===== src/rtl/tt_host_pkg.sv =====
// tt_host_pkg: shared types and constants for the tt_aiju host pin port.
//   state_t   - host port FSM states
//   bus_req_t - register-bus request driven by the port
//   cmd_ok()  - command byte reserved-field check
package tt_host_pkg;

  // Command byte layout: [7] write/read, [6:4] reserved (must be 0), [3:0] addr
  localparam int CMD_WR_BIT  = 7;
  localparam int CMD_RSV_MSB = 6;
  localparam int CMD_RSV_LSB = 4;
  localparam int ADDR_W      = 4;

  // Returned to the host when a read times out on the bus
  localparam logic [7:0] RD_ERR_VALUE = 8'hFF;

  typedef enum logic [2:0] {
    S_IDLE,
    S_CMDACK,
    S_WDATA,
    S_BUS,
    S_ACK
  } state_t;

  typedef struct packed {
    logic              we;
    logic              re;
    logic [ADDR_W-1:0] addr;
    logic [7:0]        wdata;
  } bus_req_t;

  function automatic logic cmd_ok(input logic [7:0] b);
    return (b[CMD_RSV_MSB:CMD_RSV_LSB] == '0);
  endfunction

endpackage


===== src/rtl/tt_sync.sv =====
// tt_sync: STAGES-deep flop synchronizer for asynchronous pin inputs.
//   clk, rst - clock, async active-high reset (flops clear to 0)
//   d        - asynchronous input
//   q        - synchronized output, STAGES clocks behind d
module tt_sync #(
  parameter int STAGES = 2,
  parameter int WIDTH  = 1
) (
  input  logic             clk,
  input  logic             rst,
  input  logic [WIDTH-1:0] d,
  output logic [WIDTH-1:0] q
);

  logic [STAGES-1:0][WIDTH-1:0] pipe;

  always_ff @(posedge clk or posedge rst) begin
    if (rst) pipe <= '0;
    else     pipe <= {pipe[STAGES-2:0], d};
  end

  assign q = pipe[STAGES-1];

endmodule


===== src/rtl/tt_host_port.sv =====
// tt_host_port: pin-side host interface of the tt_aiju tile.
// The host places a byte on pin_data_in and toggles pin_stb; the port
// decodes register read/write commands, runs one transfer on the internal
// register bus and answers by toggling pin_ack (read data on pin_data_out).
//   clk, rst     - clock, async active-high reset
//   pin_data_in  - host byte, stable from strobe toggle until ack toggle
//   pin_stb      - async toggle strobe, one toggle per byte
//   pin_data_out - last read result (0xFF after a read timeout)
//   pin_ack      - toggles once per consumed byte
//   bus_*        - single-transfer register bus, request held until ready
//   err          - sticky bad-command / bus-timeout flag
module tt_host_port
  import tt_host_pkg::*;
#(
  parameter int SYNC_STAGES = 2,
  parameter int TIMEOUT     = 15
) (
  input  logic        clk,
  input  logic        rst,
  input  logic [7:0]  pin_data_in,
  input  logic        pin_stb,
  output logic [7:0]  pin_data_out,
  output logic        pin_ack,
  output logic [3:0]  bus_addr,
  output logic [7:0]  bus_wdata,
  output logic        bus_we,
  output logic        bus_re,
  input  logic [7:0]  bus_rdata,
  input  logic        bus_ready,
  output logic        err
);

  // Counter value on the TIMEOUT-th request cycle (counter starts at 0)
  localparam logic [3:0] WAIT_LAST = 4'(TIMEOUT - 1);

  state_t     state;
  bus_req_t   req;
  logic [3:0] wait_cnt;
  logic       stb_sync;
  logic       stb_seen;
  logic       new_byte;

  tt_sync #(
    .STAGES (SYNC_STAGES),
    .WIDTH  (1)
  ) u_stb_sync (
    .clk (clk),
    .rst (rst),
    .d   (pin_stb),
    .q   (stb_sync)
  );

  // stb_seen only advances when a byte is consumed, so a toggle that lands
  // while the port is busy stays pending here until the port can take it.
  assign new_byte = stb_sync ^ stb_seen;

  assign bus_addr  = req.addr;
  assign bus_wdata = req.wdata;
  assign bus_we    = req.we;
  assign bus_re    = req.re;

  always_ff @(posedge clk or posedge rst) begin
    if (rst) begin
      state        <= S_IDLE;
      req          <= '0;
      wait_cnt     <= '0;
      stb_seen     <= 1'b0;
      pin_ack      <= 1'b0;
      pin_data_out <= '0;
      err          <= 1'b0;
    end else begin
      case (state)
        S_IDLE: begin
          if (new_byte) begin
            stb_seen <= stb_sync;
            if (!cmd_ok(pin_data_in)) begin
              // Discard the byte but still acknowledge it
              err   <= 1'b1;
              state <= S_ACK;
            end else begin
              req.addr <= pin_data_in[ADDR_W-1:0];
              wait_cnt <= '0;
              if (pin_data_in[CMD_WR_BIT]) begin
                state <= S_CMDACK;
              end else begin
                req.re <= 1'b1;
                state  <= S_BUS;
              end
            end
          end
        end

        S_CMDACK: begin
          pin_ack <= ~pin_ack;
          state   <= S_WDATA;
        end

        S_WDATA: begin
          if (new_byte) begin
            stb_seen  <= stb_sync;
            req.wdata <= pin_data_in;
            req.we    <= 1'b1;
            wait_cnt  <= '0;
            state     <= S_BUS;
          end
        end

        S_BUS: begin
          // bus_ready wins over the timeout on the last allowed cycle
          if (bus_ready) begin
            if (req.re) pin_data_out <= bus_rdata;
            req.we <= 1'b0;
            req.re <= 1'b0;
            state  <= S_ACK;
          end else if (wait_cnt == WAIT_LAST) begin
            if (req.re) pin_data_out <= RD_ERR_VALUE;
            req.we <= 1'b0;
            req.re <= 1'b0;
            err    <= 1'b1;
            state  <= S_ACK;
          end else begin
            wait_cnt <= wait_cnt + 4'd1;
          end
        end

        S_ACK: begin
          pin_ack <= ~pin_ack;
          state   <= S_IDLE;
        end

        default: state <= S_IDLE;
      endcase
    end
  end

endmodule


===== config.mk =====
export PLATFORM = ihp-sg13g2
export DESIGN_NAME = tt_host_port
export DESIGN_NICKNAME = d
export VERILOG_FILES = /design/src/rtl/tt_host_pkg.sv /design/src/rtl/tt_sync.sv /design/src/rtl/tt_host_port.sv
export SDC_FILE = /design/constraint.sdc
export NUM_CORES = 1
export LEC_CHECK = 0
export ABC_AREA = 0
export BUFFER_PORTS_ARGS = -buffer_cell sg13g2_buf_4
export CAP_MARGIN = 0
export CELL_PAD_IN_SITES_DETAIL_PLACEMENT = 1
export CELL_PAD_IN_SITES_GLOBAL_PLACEMENT = 2
export CORE_MARGIN = 20
export CORE_UTILIZATION = 32
export CTS_CLUSTER_DIAMETER = 30
export DETAILED_ROUTE_END_ITERATION = 10
export PLACE_DENSITY = 0.76
export SYNTH_ARGS = -nofsm -noshare
export SYNTH_HDL_FRONTEND = slang
export SYNTH_HIERARCHICAL = 1
export SYNTH_SLANG_ARGS = --single-unit

===== constraint.sdc =====
create_clock -name clk -period 1 [get_ports clk]
set_input_delay 0.2 -clock clk [delete_from_list [all_inputs] [get_ports clk]]
set_output_delay 0.2 -clock clk [all_outputs]
set_load 0.005 [all_outputs]

==> results.toml, run 1 <==
[status]
status = "complete, no violations"

[clocking]
cts_tree = "built"
insertion_delay_ns = 0.22
ctsHtreeMaxLevel = 3
clock-sinks = 34
clkTransAtPathRegs_ns = 0.04
clock_path_buffers = 2
cts.hold.buffers_added = 0
root_buffer = "buf_4"
numCtsBuffers = 9

[routing]
wl_per_cell_um = 27.5
vias = 1223
drt_iter0_markers = 43
drc = 0
routed_wl_um = 5990
firstDrtPassIters = 4
vias_per_cell = 5.61
detail-route-antenna-nets = 0

[run]
maxCapViolCount = 0

[sta]
period_minus_slack_ns = 0.992
slew_violations = 0
drv_fanout = 0
max_freq_mhz = 1010
worst_pin_slew_ns = 0.218
slew_headroom = 0.913
fin_crit_sh = 0.992
clock_skew_ns = 0.00375
timing.setup.tns_ns = 0
rsz0062_at_grt = "yes"
hold_ws_ns = 0.0650
finalHoldViolCount = 0
setup_viol = 0

[worst_setup_path]
critPathArrivalTime_ns = 1.06
cp-end-kind = "flip-flop"
cpMaxStageDelayCell = "nand3b_1"
worstPathMaxFanout = 7
worstPathRequired_ns = 1.07
critPathKind = "flip-flop to flip-flop"
setup.worst_path.start_class = "flip-flop"
path_cells = "nand3b_1 > nand2b_1 > and3_1 > a221oi_1"
cpLargestDelayFamily = "simple AND/OR/NAND/NOR gates"
max_stage_delay_ns = 0.24
crit_buf_inv = 0

[finish]
seq_area_um2 = 1680
nFillCells = 570
syn_to_final_growth_pct = 36.1
drive_above_1_share = 0.376
diodes = 0
fin_cells = 218
multi_input_area_um2 = 974
finalInstanceArea_um2 = 3810
nNetsFinal = 234

[pwr]
ir_drop_mv = 7.71
p_leak_nw = 298
total_power_mw = 4.91
power-per-cell-area_nw_per_um2 = 1290

[die]
die_h_um = 134
start_util = 0.331
die-area_um2 = 17800
fp.coreArea_um2 = 8450
num_tap_cells = 0
die_w_um = 134
rows = 24
ioPinCount = 44

[synthesis]
synth_seq_cells = 34
synth.avg_cell_area_um2 = 20.0
yosys_warnings = 4
ys_seq_area_frac = 0.595
synth_nets = 160
synthCells = 140
syn_area_um2 = 2800
synthTopCellsByCount = "dfrbpq_1 (34), inv_1 (20), mux2_1 (13)"
netlist-cell-type-count = 27
synthFlopType = "dfrbpq_1"
yosys-top-cells-area = "dfrbpq_1 (60%), mux2_1 (8.4%), inv_1 (3.9%)"
synth_area_leader_cell = "dfrbpq_1"
yosysTopAreaCellShare = 0.595
yosysMostFrequentCell = "dfrbpq_1"

[global_route]
overflow = 0
grt_pass1_vias = 1332
grt_first_pass_wirelength_um = 9190
antenna_found_initial = 0
grt_use_total = 0.0488
grt_max_degree = 9

[worst_hold_path]
hp-class = "primary input to flip-flop"

[placement]
dpl_cell_area_um2 = 3520
place_inst = 192
io_buffers = 43
dp_hpwl_um = 4670
gp_congestion = 0.518
worst register-to-register path: stages, from the launching register on:
cell and delay (ns):
dfrbpq_2 0.22, nand3b_1 0.24, nand2b_1 0.14, and3_1 0.10, a221oi_1 0.15
layout by cell type, fill, tap and decap left out:
master	count
buf_4	53
dfrbpq_1	28
inv_1	26
buf_1	14
mux2_1	13
a22oi_1	10
nor2_1	7
o21ai_1	6
dfrbpq_2	6
buf_2	5
and2_2	4
and2_1	4
and3_1	4
buf_8	4
nor3_1	3
nand2b_1	3
a221oi_1	3
nor2b_2	2
a21o_1	2
nand3_1	2
a21oi_2	2
nand2_2	2
xor2_1	2
nand3b_1	2
a21oi_1	2
xnor2_1	2
and3_2	1
nor4_1	1
nand2b_2	1
nor3_2	1
nand2_1	1
or3_1	1
inv_2	1
metrics by stage:
stage / util / worst slack, ns
after floorplan: - / 0.0301
after global placement: 0.416 / 0.0155
after detailed placement: 0.416 / -0.0612
after CTS: 0.438 / -0.0215
after global routing: 0.451 / -0.0816
final: 0.451 / 0.00750
sequential cells by signal, summed over array words and instances, names as in the netlist:
| signal | cells |
|---|---|
| u_stb_sync/pipe | 1 |
| u_stb_sync/q | 1 |
| bus_wdata | 8 |
| err | 1 |
| pin_data_out | 8 |
| state | 3 |
| bus_addr | 4 |
| bus_we | 1 |
| bus_re | 1 |
| pin_ack | 1 |
| stb_seen | 1 |
| wait_cnt | 4 |
final timing paths:
| check | from | end | slack (ns) | depth (start not counted) |
|---|---|---|---|---|
| setup reg to reg | state[2] | wait_cnt[3] | 0.008 | 4 |
| min in group asynchronous | rst | u_stb_sync/q | 0.18 | 2 |
| setup / recovery | state[2] | wait_cnt[3] | 0.008 | 4 |
| max in group asynchronous | rst | pin_data_out[1] | 0.45 | 4 |
| hold reg to reg | u_stb_sync/pipe[0] | u_stb_sync/q | 0.20 | 0 |
| hold / removal | pin_stb | u_stb_sync/pipe[0] | 0.07 | 1 |
where the power goes:
part | internal (mW) | switching (mW)
registers | 2.51 | 0.225
logic | 0.927 | 0.571
clock network | 0.347 | 0.329
total | 3.78 | 1.13
area by class of cell:
type,count,area share
multi-input combinational,81,0.256
clock buffer,9,0.0343
timing repair buffer,67,0.231
clock inverter,6,0.00857
sequential,34,0.440
inverter,21,0.0305
per-layer routing:
metal | track usage | vias to the layer above | wire, µm
Metal5 | 0 | - | 0
Metal4 | 0 | 0 | 36
Metal3 | 0.0719 | 9 | 2550
Metal2 | 0.131 | 555 | 3400
Metal1 | - | 659 | -
kinds of logic (layout without fill, tap and decap cells):
family	Yosys count	after routing	synth area share
buffers and inverters	25	103	0.0674
flip-flops	34	34	0.595
multiplexers	13	13	0.0843
XOR/XNOR	4	4	0.0207
AO/OA/AOI/OAI	25	25	0.0958
AND/OR/NAND/NOR	39	39	0.137
what timing repair did:
action | 4_1_cts | 5_1_grt
gates resized for setup | 3 | 14
pin swaps | 2 | 7
setup buffers | 1 | 10
cloned | 0 | 0
setup endpoints to repair | 9 | 18
Note: power is estimated with default switching activity, not from simulation.
==> run 2, diff against run 1 <==
==> constraint.sdc (replaced) <==
create_clock -name clk -period 1 [get_ports clk]
set_input_delay 0.1 -clock clk [delete_from_list [all_inputs] [get_ports clk]]
set_output_delay 0.1 -clock clk [all_outputs]
set_load 0.005 [all_outputs]
==> run 2 against run 1 <==
Net effect:
- clock skew up 0.0064 ns
- clock power is 2% higher
- hold slack worse by 0.032 ns
- worst setup slack better by 0.058 ns
- critical endpoint is now pin_data_out[3]
- highest routed layer unchanged
==> results.toml, run 2 (synthesized netlist as in run 1, its figures left out) <==
[worst_setup_path]
reg2reg_slack_ns = 0.07
reg2reg_from = "state[1]"
critPathArrivalTime_ns = 1.03
path_cells = "nor2b_2 > and2_1 > and3_1 > a22oi_1"
worstPathMaxFanout = 8
cp-end-kind = "flip-flop"
cpMaxStageDelayCell = "and3_1"
worst-r2r-cell-count = 4
setup.worst_path.start_class = "flip-flop"
critPathKind = "flip-flop to flip-flop"
worstPathRequired_ns = 1.09
reg2reg_to = "pin_data_out[3]"
max_stage_delay_ns = 0.24

[routing]
wl_per_cell_um = 28.3
routed_wl_um = 6080
drc = 0
drt_iter0_markers = 56
firstDrtPassIters = 3
detail-route-antenna-nets = 0
vias_per_cell = 5.70
vias = 1225

[pwr]
p_leak_nw = 303
power-per-cell-area_nw_per_um2 = 1300
ir_drop_mv = 8.53

[run]
maxCapViolCount = 0

[die]
die_w_um = 134
die-area_um2 = 17800
ioPinCount = 44
fp.coreArea_um2 = 8450
die_h_um = 134
rows = 24
num_tap_cells = 0
start_util = 0.331

[placement]
io_buffers = 43
dp_hpwl_um = 4690
gp_congestion = 0.529
post-place-ws_ns = -0.00585
dpl_cell_area_um2 = 3480

[finish]
drive_above_1_share = 0.344
fin_util = 0.443
finalInstanceArea_um2 = 3740
final_common_cell = "buf_4"
diodes = 0
multi_input_area_um2 = 965
nFillCells = 556
seq_area_um2 = 1670
nNetsFinal = 231
syn_to_final_growth_pct = 33.8
layout_common_cells = "buf_4 (54), dfrbpq_1 (29), inv_1 (26), mux2_1 (13), buf_1 (12)"

[sta]
max_freq_mhz = 1070
slew_headroom = 0.909
clock_skew_ns = 0.0102
slew_violations = 0
period_minus_slack_ns = 0.934
finalHoldViolCount = 0
timing.setup.tns_ns = 0
drv_fanout = 0
fin_crit_sh = 0.934
setup_ws_ns = 0.0656
rsz0062_at_grt = "yes"
setup_viol = 0
hold_ws_ns = 0.0332
worst_pin_slew_ns = 0.229

[status]
status = "complete, no violations"

[clocking]
ctsHtreeMaxLevel = 3
clock-sinks = 34
root_buffer = "buf_4"
cts_tree = "built"
clkTransAtPathRegs_ns = 0.04
insertion_delay_ns = 0.23
clock_path_buffers = 2
numCtsBuffers = 9

[global_route]
grt_first_pass_wirelength_um = 9220
grt_use_total = 0.0489
antenna_found_initial = 0
overflow = 0
grt_pass1_vias = 1352
grt_max_degree = 9

[worst_hold_path]
hold_depth = 3
min-delay-start = "bus_rdata[0]"
hp-class = "primary input to flip-flop"
hold_end = "pin_data_out[0]"
-- run 2: changes by cell type in the layout (fill, tap and decap cells not counted), sizes merged --
| cell | change |
|---|---|
| buf | -4 |
| dlygate4sd3 | +1 |
-- run 2: metal layers --
| metal | wire length (µm) | up-vias | global-route usage |
|---|---|---|---|
| Metal3 | 2660 | 4 | 0.0784 |
| Metal1 | - | 649 | - |
| Metal5 | 0 | - | 0 |
| Metal2 | 3410 | 572 | 0.123 |
| Metal4 | 12 | 0 | 0 |
-- run 2: report_power, final --
group          internal, mW  switching [mW]
Sequential             2.51           0.220
Combinational         0.883           0.574
Clock                 0.347           0.342
Total                  3.74            1.14
-- run 2: stage by stage --
| step | total power, mW | instances |
|---|---|---|
| 2_1_floorplan | 3.39 | 140 |
| 5_1_grt | 5.13 | 215 |
| 6_report | 4.87 | 215 |
| 3_3_place_gp | 4.08 | 192 |
| 3_5_place_dp | 4.14 | 192 |
| 4_1_cts | 4.86 | 209 |
-- run 2: worst max path at each step --
stage	startpoint	to	slack [ns]	cells past startpoint
6_report	state[1]	pin_data_out[3]	0.07	4
2_1_floorplan	state[2]	bus_wdata[0]	0.03	4
4_1_cts	state[0]	wait_cnt[3]	0.00005	4
5_1_grt	stb_seen	wait_cnt[3]	-0.01	5
3_3_place_gp	stb_seen	bus_addr[2]	0.04	4
3_5_place_dp	state[1]	wait_cnt[3]	-0.006	5
-- run 2: layout make-up --
| class | instances | share of cell area |
|---|---|---|
| clock buffer | 9 | 0.0349 |
| clock inverter | 6 | 0.00872 |
| inverter | 21 | 0.0310 |
| multi-input combinational | 81 | 0.258 |
| sequential | 34 | 0.447 |
| timing repair buffer | 64 | 0.220 |
-- run 2: what timing repair did --
action,CTS,global route
gates resized for setup,1,11
setup buffers,1,6
endpoints found under the setup margin,5,26
hold buffers,1,0
cloned,0,0
pin swaps,1,8
endpoints found under the hold margin,1,0
-- run 2: critical path, delay by kind of cell, from the launching register on --
| family | cells | cell delay [ns] |
|---|---|---|
| simple gates | 3 | 0.50 |
| flops | 1 | 0.21 |
| compound gates | 1 | 0.10 |
